File: src/rtl/shift_arbiter.sv
// Round-robin sharing of one left/right barrel shifter pair between two issue slots,
// with a single registered, ID-tagged result stage and a saturating refusal counter.
module shift_arbiter #(
    parameter int N   = 24,
    parameter int SEL = 5
) (
    input  logic           clk,
    input  logic           rst,
    input  logic           a_valid,
    output logic           a_ready,
    input  logic [N-1:0]   a_data,
    input  logic [SEL-1:0] a_amt,
    input  logic           a_dir,
    input  logic           b_valid,
    output logic           b_ready,
    input  logic [N-1:0]   b_data,
    input  logic [SEL-1:0] b_amt,
    input  logic           b_dir,
    output logic           rsp_valid,
    input  logic           rsp_ready,
    output logic           rsp_id,
    output logic [N-1:0]   rsp_data,
    output logic [7:0]     busy_cnt
);

    // Amounts at or beyond the data width flush to zero in both directions.
    function automatic logic [N-1:0] barrel_shift(input logic [N-1:0] d,
                                                  input logic [SEL-1:0] amt,
                                                  input logic dir);
        logic [N-1:0] sh_left;
        logic [N-1:0] sh_right;
        sh_left  = d << amt;
        sh_right = d >> amt;
        if (int'(amt) >= N)
            return '0;
        return dir ? sh_right : sh_left;
    endfunction

    function automatic logic [7:0] sat_inc(input logic [7:0] x);
        return (x == 8'hFF) ? x : x + 8'd1;
    endfunction

    logic           vld_p1_q, vld_p1_d;
    logic           id_p1_q, id_p1_d;
    logic [N-1:0]   data_p1_q, data_p1_d;
    logic           last_q, last_d;
    logic [7:0]     busy_q, busy_d;

    logic           free;
    logic           grant_a, grant_b;
    logic           accept;
    logic [N-1:0]   op_data;
    logic [SEL-1:0] op_amt;
    logic           op_dir;

    always_comb begin
        free    = ~vld_p1_q | rsp_ready;
        // last_q = 1 means B won last, so A takes the next contested cycle.
        grant_a = a_valid & (~b_valid | last_q);
        grant_b = b_valid & (~a_valid | ~last_q);
        a_ready = free & grant_a & ~rst;
        b_ready = free & grant_b & ~rst;
        accept  = a_ready | b_ready;

        op_data = grant_b ? b_data : a_data;
        op_amt  = grant_b ? b_amt  : a_amt;
        op_dir  = grant_b ? b_dir  : a_dir;

        vld_p1_d  = vld_p1_q;
        id_p1_d   = id_p1_q;
        data_p1_d = data_p1_q;
        last_d    = last_q;
        busy_d    = busy_q;

        if (accept) begin
            vld_p1_d  = 1'b1;
            id_p1_d   = grant_b;
            data_p1_d = barrel_shift(op_data, op_amt, op_dir);
            last_d    = grant_b;
        end else if (rsp_ready) begin
            vld_p1_d = 1'b0;
        end

        if ((a_valid & ~a_ready) | (b_valid & ~b_ready))
            busy_d = sat_inc(busy_q);
    end

    // ---- result stage p1 ----
    always_ff @(posedge clk) begin
        if (rst) begin
            vld_p1_q  <= 1'b0;
            id_p1_q   <= 1'b0;
            data_p1_q <= '0;
            last_q    <= 1'b1;
            busy_q    <= 8'd0;
        end else begin
            vld_p1_q  <= vld_p1_d;
            id_p1_q   <= id_p1_d;
            data_p1_q <= data_p1_d;
            last_q    <= last_d;
            busy_q    <= busy_d;
        end
    end

    assign rsp_valid = vld_p1_q;
    assign rsp_id    = id_p1_q;
    assign rsp_data  = data_p1_q;
    assign busy_cnt  = busy_q;

endmodule

File: config.mk
export PLATFORM = asap7
export DESIGN_NAME = shift_arbiter
export DESIGN_NICKNAME = d
export VERILOG_FILES = /design/src/rtl/shift_arbiter.sv
export SDC_FILE = /design/constraint.sdc
export NUM_CORES = 1
export LEC_CHECK = 0
export ABC_AREA = 1
export BUFFER_PORTS_ARGS = -buffer_cell BUFx2_ASAP7_75t_R
export CORE_MARGIN = 1
export CORE_UTILIZATION = 40
export CORNER = TC
export CTS_BUF_LIST = BUFx8_ASAP7_75t_R BUFx16f_ASAP7_75t_R
export CTS_CLUSTER_SIZE = 14
export DETAILED_ROUTE_END_ITERATION = 6
export PLACE_DENSITY_LB_ADDON = 0.08
export SYNTH_ARGS = -nofsm -noshare
export SYNTH_HDL_FRONTEND = slang
export SYNTH_SLANG_ARGS = --single-unit
File: constraint.sdc
# times in ps, capacitances in fF
create_clock -name clk -period 375 [get_ports clk]
set_input_delay 75 -clock clk [delete_from_list [all_inputs] [get_ports clk]]
set_output_delay 75 -clock clk [all_outputs]
set_load 2 [all_outputs]
File: asap7_excerpts/config.mk
# Some lines of asap7/config.mk
# The design's config.mk overrides what is set with ?=.
export DONT_USE_CELLS          = *x1p*_ASAP7* *xp*_ASAP7*
export DONT_USE_CELLS          += SDF* ICG*
export IO_PLACER_H             ?= M4
export IO_PLACER_V             ?= M5
export MIN_ROUTING_LAYER       ?= M2
export MIN_CLK_ROUTING_LAYER   ?= M4
export MAX_ROUTING_LAYER       ?= M7
File: asap7_excerpts/tech.lef
# Some lines of asap7/lef/asap7_tech_1x_201209.lef
LAYER M1
  TYPE ROUTING ;
  DIRECTION VERTICAL ;
  PITCH 0.036 ;
  WIDTH 0.018 ;
END M1
LAYER M2
  TYPE ROUTING ;
  DIRECTION HORIZONTAL ;
  WIDTH 0.018 ;
  PITCH 0.045 0.036 ;
END M2
LAYER M3
  TYPE ROUTING ;
  DIRECTION VERTICAL ;
  PITCH 0.036 ;
  WIDTH 0.018 ;
END M3
LAYER M4
  TYPE ROUTING ;
  DIRECTION HORIZONTAL ;
  PITCH 0.048 ;
  WIDTH 0.024 ;
END M4
LAYER M5
  TYPE ROUTING ;
  DIRECTION VERTICAL ;
  PITCH 0.048 ;
  WIDTH 0.024 ;
END M5
LAYER M6
  TYPE ROUTING ;
  DIRECTION HORIZONTAL ;
  PITCH 0.064 ;
  WIDTH 0.032 ;
END M6
LAYER M7
  TYPE ROUTING ;
  DIRECTION VERTICAL ;
  PITCH 0.064 ;
  WIDTH 0.032 ;
  TYPE ROUTING ;
  DIRECTION VERTICAL ;
END M7
# Some lines of asap7/lef/asap7sc7p5t_28_R_1x_220121a.lef
SITE asap7sc7p5t
  CLASS CORE ;
  SIZE 0.054 BY 0.270 ;
END asap7sc7p5t
File: asap7_excerpts/setRC.tcl
# Some lines of asap7/setRC.tcl
# kohm/um and fF/um, for estimates until the routed wires are extracted.
set_layer_rc -layer M2 -resistance 4.62311E-02 -capacitance 1.84542E-01
set_layer_rc -layer M3 -resistance 3.63251E-02 -capacitance 1.53955E-01
set_layer_rc -layer M4 -resistance 2.03083E-02 -capacitance 1.89434E-01
set_layer_rc -layer M5 -resistance 1.93005E-02 -capacitance 1.71593E-01
set_layer_rc -layer M6 -resistance 1.18619E-02 -capacitance 1.76146E-01
set_layer_rc -layer M7 -resistance 1.25311E-02 -capacitance 1.47030E-01
set_wire_rc -signal -resistance 3.23151E-02 -capacitance 1.73323E-01
set_wire_rc -clock -resistance 5.13971E-02 -capacitance 1.44549E-01
File: asap7_excerpts/cells.lib
/* Excerpt of the cell library that the flow read, with its values unchanged. Cells: for some kinds
   of gate, the type with the most total area after synthesis. It also covers part of the worst
   setup path after layout. Delay tables are given for some arcs of that path. The other tables are
   samples, cut to their first index points. Units and nominal conditions, the same in each file,
   are given once. Everything else is left out. */
/* asap7/lib/NLDM/asap7sc7p5t_AO_RVT_TT_nldm_211120.lib.gz */
library (asap7sc7p5t_AO_RVT_TT_nldm_211120) {
  delay_model : table_lookup;
  capacitive_load_unit (1,ff);
  leakage_power_unit : "1pW";
  time_unit : "1ps";
  voltage_unit : "1V";
  input_threshold_pct_fall : 50;
  input_threshold_pct_rise : 50;
  nom_temperature : 25;
  nom_voltage : 0.7;
  output_threshold_pct_fall : 50;
  output_threshold_pct_rise : 50;
  slew_lower_threshold_pct_fall : 10;
  slew_lower_threshold_pct_rise : 10;
  slew_upper_threshold_pct_fall : 90;
  slew_upper_threshold_pct_rise : 90;
  operating_conditions (PVT_0P7V_25C) {
    process : 1;
    temperature : 25;
    voltage : 0.7;
  }
  power_lut_template (power_template_7x7_x1) {
    variable_1 : input_transition_time;
    variable_2 : total_output_net_capacitance;
  }
  cell (AOI21x1_ASAP7_75t_R) {
    area : 0.11664;
    leakage_power () {
      value : 126.959;
    }
    pin (Y) {
      direction : output;
      function : "(!A1 * !B) + (!A2 * !B)";
      internal_power () {
        related_pin : "B";
        when : "(!A1 * !A2)";
        rise_power (power_template_7x7_x1) {
          index_1 ("5, 10");
          index_2 ("0.36, 0.72");
          values ( \
            "0.253657, 0.257604", \
            "0.247912, 0.252821" \
          );
        }
      }
    }
    pin (A1) {
      direction : input;
      capacitance : 1.11252;
    }
    pin (A2) {
      direction : input;
      capacitance : 0.963289;
    }
    pin (B) {
      direction : input;
      capacitance : 1.13437;
    }
  }
}
/* asap7/lib/NLDM/asap7sc7p5t_INVBUF_RVT_TT_nldm_220122.lib.gz */
library (asap7sc7p5t_INVBUF_RVT_TT_nldm_211120) {
  lu_table_template (delay_template_7x7_x1) {
    variable_1 : input_net_transition;
    variable_2 : total_output_net_capacitance;
  }
  cell (INVx1_ASAP7_75t_R) {
    area : 0.04374;
    pin (Y) {
      direction : output;
      function : "!A";
      timing () {
        related_pin : "A";
        timing_sense : negative_unate;
        timing_type : combinational;
        cell_fall (delay_template_7x7_x1) {
          index_1 ("5, 10, 20, 40, 80, 160, 320");
          index_2 ("0.72, 1.44, 2.88, 5.76, 11.52, 23.04, 46.08");
          values ( \
            "6.00518, 8.39622, 13.0781, 22.4237, 41.1426, 78.379, 153.031", \
            "7.71302, 10.1596, 14.8368, 24.1492, 42.761, 80.0613, 154.617", \
            "10.1061, 13.3743, 18.4017, 27.697, 46.399, 83.5346, 158.105", \
            "13.269, 17.8226, 24.5832, 35.049, 53.655, 90.7296, 165.181", \
            "17.3575, 23.7179, 33.1966, 47.1425, 68.0362, 105.158, 179.514", \
            "22.5185, 31.2389, 44.3655, 63.7283, 92.1292, 134.491, 208.906", \
            "28.6074, 40.4989, 58.5851, 85.3283, 124.678, 182.428, 267.697" \
          );
        }
      }
    }
    pin (A) {
      direction : input;
      capacitance : 0.619928;
    }
  }
}
/* asap7/lib/NLDM/asap7sc7p5t_OA_RVT_TT_nldm_211120.lib.gz */
library (asap7sc7p5t_OA_RVT_TT_nldm_211120) {
  lu_table_template (delay_template_7x7_x1) {
    variable_1 : input_net_transition;
    variable_2 : total_output_net_capacitance;
  }
  power_lut_template (power_template_7x7_x1) {
    variable_1 : input_transition_time;
    variable_2 : total_output_net_capacitance;
  }
  cell (OAI21x1_ASAP7_75t_R) {
    area : 0.11664;
    leakage_power () {
      value : 140.085;
    }
    pin (Y) {
      direction : output;
      function : "(!A1 * !A2) + (!B)";
      timing () {
        related_pin : "A1";
        timing_sense : negative_unate;
        timing_type : combinational;
        cell_fall (delay_template_7x7_x1) {
          index_1 ("5, 10, 20, 40, 80, 160, 320");
          index_2 ("0.72, 1.44, 2.88, 5.76, 11.52, 23.04, 46.08");
          values ( \
            "7.64595, 9.78613, 13.9435, 22.1568, 38.5133, 71.1851, 136.515", \
            "8.78214, 10.9496, 15.1471, 23.3949, 39.765, 72.4456, 137.773", \
            "10.4612, 12.9974, 17.48, 25.8351, 42.2298, 74.9463, 140.161", \
            "12.9795, 16.0822, 21.3603, 30.4874, 47.0291, 79.747, 144.937", \
            "16.2554, 20.3794, 27.0943, 38.0057, 56.4349, 89.3578, 154.443", \
            "20.0422, 25.7636, 34.7543, 49.0812, 71.4362, 107.899, 173.718", \
            "24.0582, 31.8729, 44.2144, 63.6931, 92.9993, 138.167, 212.049" \
          );
        }
      }
      internal_power () {
        related_pin : "B";
        when : "(!A1 * A2)";
        rise_power (power_template_7x7_x1) {
          index_1 ("5, 10");
          index_2 ("0.72, 1.44, 2.88");
          values ( \
            "0.340016, 0.343668, 0.349536", \
            "0.330112, 0.336726, 0.33913" \
          );
        }
      }
    }
    pin (A1) {
      direction : input;
      capacitance : 1.1124;
    }
    pin (A2) {
      direction : input;
      capacitance : 0.952497;
    }
    pin (B) {
      direction : input;
      capacitance : 1.25069;
    }
  }
}
/* asap7/lib/NLDM/asap7sc7p5t_SIMPLE_RVT_TT_nldm_211120.lib.gz */
library (asap7sc7p5t_SIMPLE_RVT_TT_nldm_211120) {
  cell (NAND2x1_ASAP7_75t_R) {
    area : 0.08748;
    leakage_power () {
      value : 91.2355;
    }
    pin (Y) {
      direction : output;
      function : "(!A) + (!B)";
    }
    pin (A) {
      direction : input;
      capacitance : 0.990183;
    }
    pin (B) {
      direction : input;
      capacitance : 0.990331;
    }
  }
}
---- After elaboration in Yosys (flattened, before gate mapping) ----
Cells that the tools add are included.
word-level totals
  register bits ........................... 35
  word-level logic and storage cells ...... 43
  output and inout port bits .............. 36
cells by class
  mux-type cells .......................... 10
  bitwise gates (word level) .............. 21
  order comparisons ....................... 1
  add/sub/neg operators ................... 1
  eq/ne operators ......................... 1
  shift-type cells ........................ 2
  reduce and logical (&&, ||, !) cells .... 2
operators with widths
  operator                                                       number
  24-bit two-way mux                                             4
  24-bit by 5-bit << shifter with 24-bit output                  1
  24-bit by 5-bit >> shifter with 24-bit output                  1
  8-bit by 1-bit adder with 8-bit output, second input constant  1
  1-bit AND                                                      8
  8-bit equality test, second input constant                     1
  1-bit NOT                                                      8
  5-bit >= comparator, second input constant                     1
  1-bit two-way mux                                              5
  5-bit two-way mux                                              1
  1-bit bitwise OR                                               5
  2-bit AND reduction                                            1
  2-bit nonzero test                                             1

---- Logic depth before layout (Yosys ltp) ----
  word-level depth ........................ 9
  gate-level depth with buffers ........... 14
  mapped depth without buffers ............ 12

---- Least setup slack after synthesis ----
OpenSTA, ideal clock, no wires.
  kind .................................... input to register
  from .................................... input a_valid
  to ...................................... register data_p1_q[11] (netlist: rsp_data[11])
  path slack .............................. 30.0 ps
  buffers on the path ..................... 2
  data required time ...................... 353.4 ps
  arrival time ............................ 323.4 ps
  stages .................................. 12
  path through ............................ INVx2 -> OAI21x1 -> BUFx6f -> BUFx3 -> OAI21x1 -> NOR2x1 -> OAI21x1 -> NAND3x1 -> AOI21x1 -> NOR2x1 -> OAI21x1 -> AOI21x1
on the way
  word-level cells in the longest chain between the ends .. 8
RTL lines
  item                  RTL line  source
  start, declared       9         input logic a_valid,
  1-bit NOT             60        grant_b = b_valid & (~a_valid | ~last_q);
  1-bit bitwise OR      60
  1-bit AND             60
  5-bit two-way mux     66        op_amt = grant_b ? b_amt : a_amt;
  5-bit >= comparator   34        if (int'(amt) >= N)
  1-bit two-way mux     34
  1-bit two-way mux     75        if (accept) begin
  24-bit two-way mux    36        return dir ? sh_right : sh_left;
  end signal, assigned  99        data_p1_q <= data_p1_d;
  end, declared         45        logic [N-1:0] data_p1_q, data_p1_d;
Parallel ways exist; a longest one is shown, timed or not. The select of a mux whose other input is x is not followed.
A chain may end at the register's enable or synchronous reset.

---- Final worst setup path ----
  from .................................... register last_q
  to ...................................... register data_p1_q[1] (netlist: rsp_data[1])
on the way
  word-level cells in the longest chain between the ends .. 8
RTL lines
  item                    RTL line  source
  start, declared         46        logic last_q, last_d;
  start signal, assigned  100       last_q <= last_d;
  1-bit NOT               60
  1-bit bitwise OR        60
  1-bit AND               60
  5-bit two-way mux       66
  5-bit >= comparator     34
  1-bit two-way mux       34
  1-bit two-way mux       75
  24-bit two-way mux      36
Parallel ways exist; a longest one is shown, timed or not. The select of a mux whose other input is x is not followed.

---- Use of the excerpt's cells after synthesis ----
cells by type
  library cell      number  area (um^2)
  OAI21x1           165     19.246
  AOI21x1           118     13.764
  NAND2x1           119     10.410
  INVx1             81      3.543
  other types (26)  263     31.901
  total             746     78.863

---- Worst setup path after layout, arc by arc ----
Loads are pin plus wire capacitance. Wire resistance can move a delay away from a plain table lookup.
start of the path
  kind .................................... register to register
  launch clock arrival .................... 47.2 ps
arc by arc
  library cell  timing arc  edges         wire delay to the input (ps)  input transition (ps)  output load (fF)  cell delay (ps)
  DFFHQNx1      CLK -> QN   rise -> rise  0.0                           14.7                   2.69              61.8
  INVx1         A -> Y      rise -> fall  0.2                           36.0                   1.64              17.8
  AOI21x1       A2 -> Y     fall -> rise  0.1                           19.8                   4.20              27.6
  BUFx3         A -> Y      rise -> rise  0.7                           44.2                   11.40             39.5
  NAND2x1       B -> Y      rise -> fall  2.3                           40.9                   1.09              15.0
  NAND2x1       B -> Y      fall -> rise  0.1                           17.3                   1.98              17.9
  NAND2x1       B -> Y      rise -> fall  0.3                           24.5                   3.16              19.6
  AOI21x1       A2 -> Y     fall -> rise  0.3                           26.0                   2.14              21.2
  OAI21x1       A1 -> Y     rise -> fall  0.1                           33.1                   1.49              15.1
  NAND2x1       B -> Y      fall -> rise  0.2                           22.3                   3.43              25.2
  NAND2x1       B -> Y      rise -> fall  1.2                           38.4                   1.84              18.2
  AOI21x1       A2 -> Y     fall -> rise  0.1                           24.8                   1.41              18.0
  OAI21x1       B -> Y      rise -> fall  0.1                           21.2                   1.55              15.6
  AOI21x1       A2 -> Y     fall -> rise  0.3                           17.5                   0.59              12.9
end of the path
  arrival time ............................ 378.8 ps
  data required time ...................... 410.4 ps
  path slack .............................. 31.6 ps

==> impl_results.md <==
- GR Layer Usage M4: 1.98%
- Clk pwr share: around 16%
- Seq pwr share: a little over a fifth
- Yosys warning count: 1
- Area Overhead vs Synth: 18.7%
- Crit share post-route: approximately nine tenths
- Seq cells post-synth: 35
- FP Rows: a little over 50
- Clk slew on worst S/H paths: 15 ps
- Synthesized area: between 70 and 80 um^2
- Largest net degree at the start of global routing: 47
- Post-CTS sizing: 0
- Vias: 6755
- Cell variety after synth: 30
- Psw: 0.000278 W
- Iteration-0 DRC Markers: 90
- CTS sink cnt: 35
- Die area: around 260 um^2
- Crit path time final: between 300 and 400 ps
- Fmax: ~2900 MHz
- Worst Path Arrival: approximately 380 ps
- Critical path capture point type: flip-flop
- Port Buffers: 100
- M2 global-route usage: between 20% and 30%
- First-pass GRT wire length: approximately 3.3 mm
- Pwr Density: about 6300 nW/um^2
- RR Endpoint: rsp_data[1]
- Gr busiest metal: M2
- Final wirelength: about 2.1 mm
- Num CTS Buffers: 5
- Maximum root-to-sink buffer count: 2
- Max-Cap Viols: 0
- Clk_skew: 1.82 ps
- CTS tree: done
- Clk root buf: BUFx8
- Hold_sp: busy_cnt[6]
- GRT overflow: 0
- Outcome: completed
- Final TNS setup: 0 ps
- Worst setup endpoint: rsp_data[1]
- Hold_buf cts: 0
- DP Wirelength: roughly 1.8 mm
- Ys async rst share: 0%
- Grt M3 use: a little over 20%
- Reg2Reg Setup Slack: between 30 and 40 ps
- Number of vias per cell: roughly 6.9
- GRT Total Usage: 10.0%
- Final setup vio count: 0
- Post-CTS setup buffers: 0
- Placed cells: 969
- Dominant synthesized flop cell: DFFHQNx1
- Final slew viol count: 0
- Synth Instances: approximately 750
- Syn nets: 811
- Leakage: about 76 nW
- Crit path launch: last_q
- Combinational share of power: between 60% and 70%
- Fin Hold WS: approximately 60 ps
- Die X: around 16 um
- Required @ worst endpoint: 410 ps
- Antenna diodes: 0
- Worst slew margin: 65.6%
- Worst slew pin tran: about 110 ps
- Chip Height: 16.0 um
- Fill cell count: roughly 1.1k
- Area of the core: just under 200 um^2
- RSZ-0062 raised after global routing: false
- Non-Filler Instances: 976
- Vias in the first global route: between 6k and 7k
- Register area share after synthesis: approximately 13%
- Final Wtd Congestion: slightly below 0.6
- Final ANT Viol Nets: 0
- DRC viols: 0
- Reg2reg start: last_q
- Skew-Pair Late Insertion Delay: between 40 and 50 ps
- Mean post-synth cell area: approximately 0.11 um^2
- Final nets: around 940
- Type of origin of the critical path: flip-flop
- Share of layout cells above drive strength 1: a little over a quarter
- Worst-case reg-to-reg path depth: 13
- Io pins: approximately 100
- H-tree levels: 2
- CP max FO: 10
- WS Path Type: reg -> reg
- Starting Density: between 40% and 50%
- Worst vdd ir: 2.07 mV
- Average wire per standard cell: about 2.2 um
- Final Hold Vio Count: 0
- DR pass1 iterations: 4
- Net Sw Frac: between 40 and 50%
- Hold Path Class: reg -> reg
- Cell Int Power: 0.000315 W
==> final cells by class <==
cell class	instances	area (um^2)	share of cell area, %
sequential	35	10.2	10.9
tap	102	2.97	3.18
clock inverter	1	0.0583	0.0623
clock buffer	6	1.05	1.12
inverter	87	3.91	4.17
timing repair buffer	174	15.7	16.8
multi-input combinational	571	59.8	63.8
==> worst min-delay path by stage <==
stage / to / slack [ps] / cells after the start
3_5_place_dp: busy_cnt[6] / 59 / 1
5_1_grt: rsp_valid / 60 / 3
4_1_cts: busy_cnt[6] / 60 / 1
3_3_place_gp: busy_cnt[6] / 59 / 1
2_1_floorplan: busy_cnt[6] / 57 / 1
6_report: busy_cnt[6] / 60 / 1
==> sequential cells by signal (all words and copies together) (netlist names) <==
signal and flops:
rsp_valid 1, busy_cnt 8, rsp_id 1, last_q 1, rsp_data 24
==> per-stage QoR <==
stage	total power (W)	instance area (um^2)	setup WS (ps)	util (%)
finish	0.000593	93.6	31.6	48.6
CTS	0.000594	93.6	30.7	48.6
global route	0.000615	93.6	9.70	48.6
global placement	0.000501	92.5	-4.76	48.1
floorplan	0.000421	78.9	30.0	-
detailed placement	0.000502	92.5	-6.68	48.1
==> cell usage after synthesis (all sizes together), types with 3 or more instances <==
cell type / count / area [um^2]
NAND2: 120 / 10.6
NAND3: 7 / 1.12
NOR3: 3 / 0.481
OA21: 25 / 2.55
AO21: 36 / 3.15
AND2: 15 / 1.31
BUF: 53 / 4.99
INV: 87 / 3.91
DFFHQN: 35 / 10.2
OAI21: 165 / 19.2
AND3: 15 / 1.31
OR3: 6 / 0.525
AOI21: 118 / 13.8
NOR2: 54 / 4.84
==> power by group through the flow <==
stage / clock, W / sequential [W] / combinational (W)
after floorplan: 0 / 0.000130 / 0.000291
final: 0.0000941 / 0.000128 / 0.000372
after global routing: 0.0000981 / 0.000128 / 0.000389
after global placement: 0 / 0.000131 / 0.000370
after CTS: 0.0000946 / 0.000128 / 0.000372
after detailed placement: 0 / 0.000131 / 0.000371
==> kinds of logic after synthesis <==
logic type      share of synthesized area, %
compound gates                          50.0
buf+inv                                 11.3
flops                                   12.9
simple gates                            25.8
==> worst max-delay path: stages (launching register included) <==
cell and delay (ps):
DFFHQNx1 62, INVx1 18, AOI21x1 28, BUFx3 40
NAND2x1 15, NAND2x1 18, NAND2x1 20, AOI21x1 21
OAI21x1 15, NAND2x1 25, NAND2x1 18, AOI21x1 18
OAI21x1 16, AOI21x1 13
==> layer usage <==
layer | wire length (um) | part of all wire [%]
M4 | 158 | 7.5
M7 | 0 | 0
M6 | 0 | 0
M2 | 845 | 40
M5 | 67 | 3.2
M3 | 1030 | 49
==> placed cells by master (no fill, tap or decap), types with 25 or more instances in the layout <==
cell,synthesis,layout
AO21x1,36,36
NAND2x1,119,119
OA21x2,25,25
OAI21x1,165,165
BUFx3,16,49
INVx1,81,81
AOI21x1,118,118
DFFHQNx1,35,35
BUFx2,26,100
NOR2x1,52,52
Power figures use the tool's default switching activity.
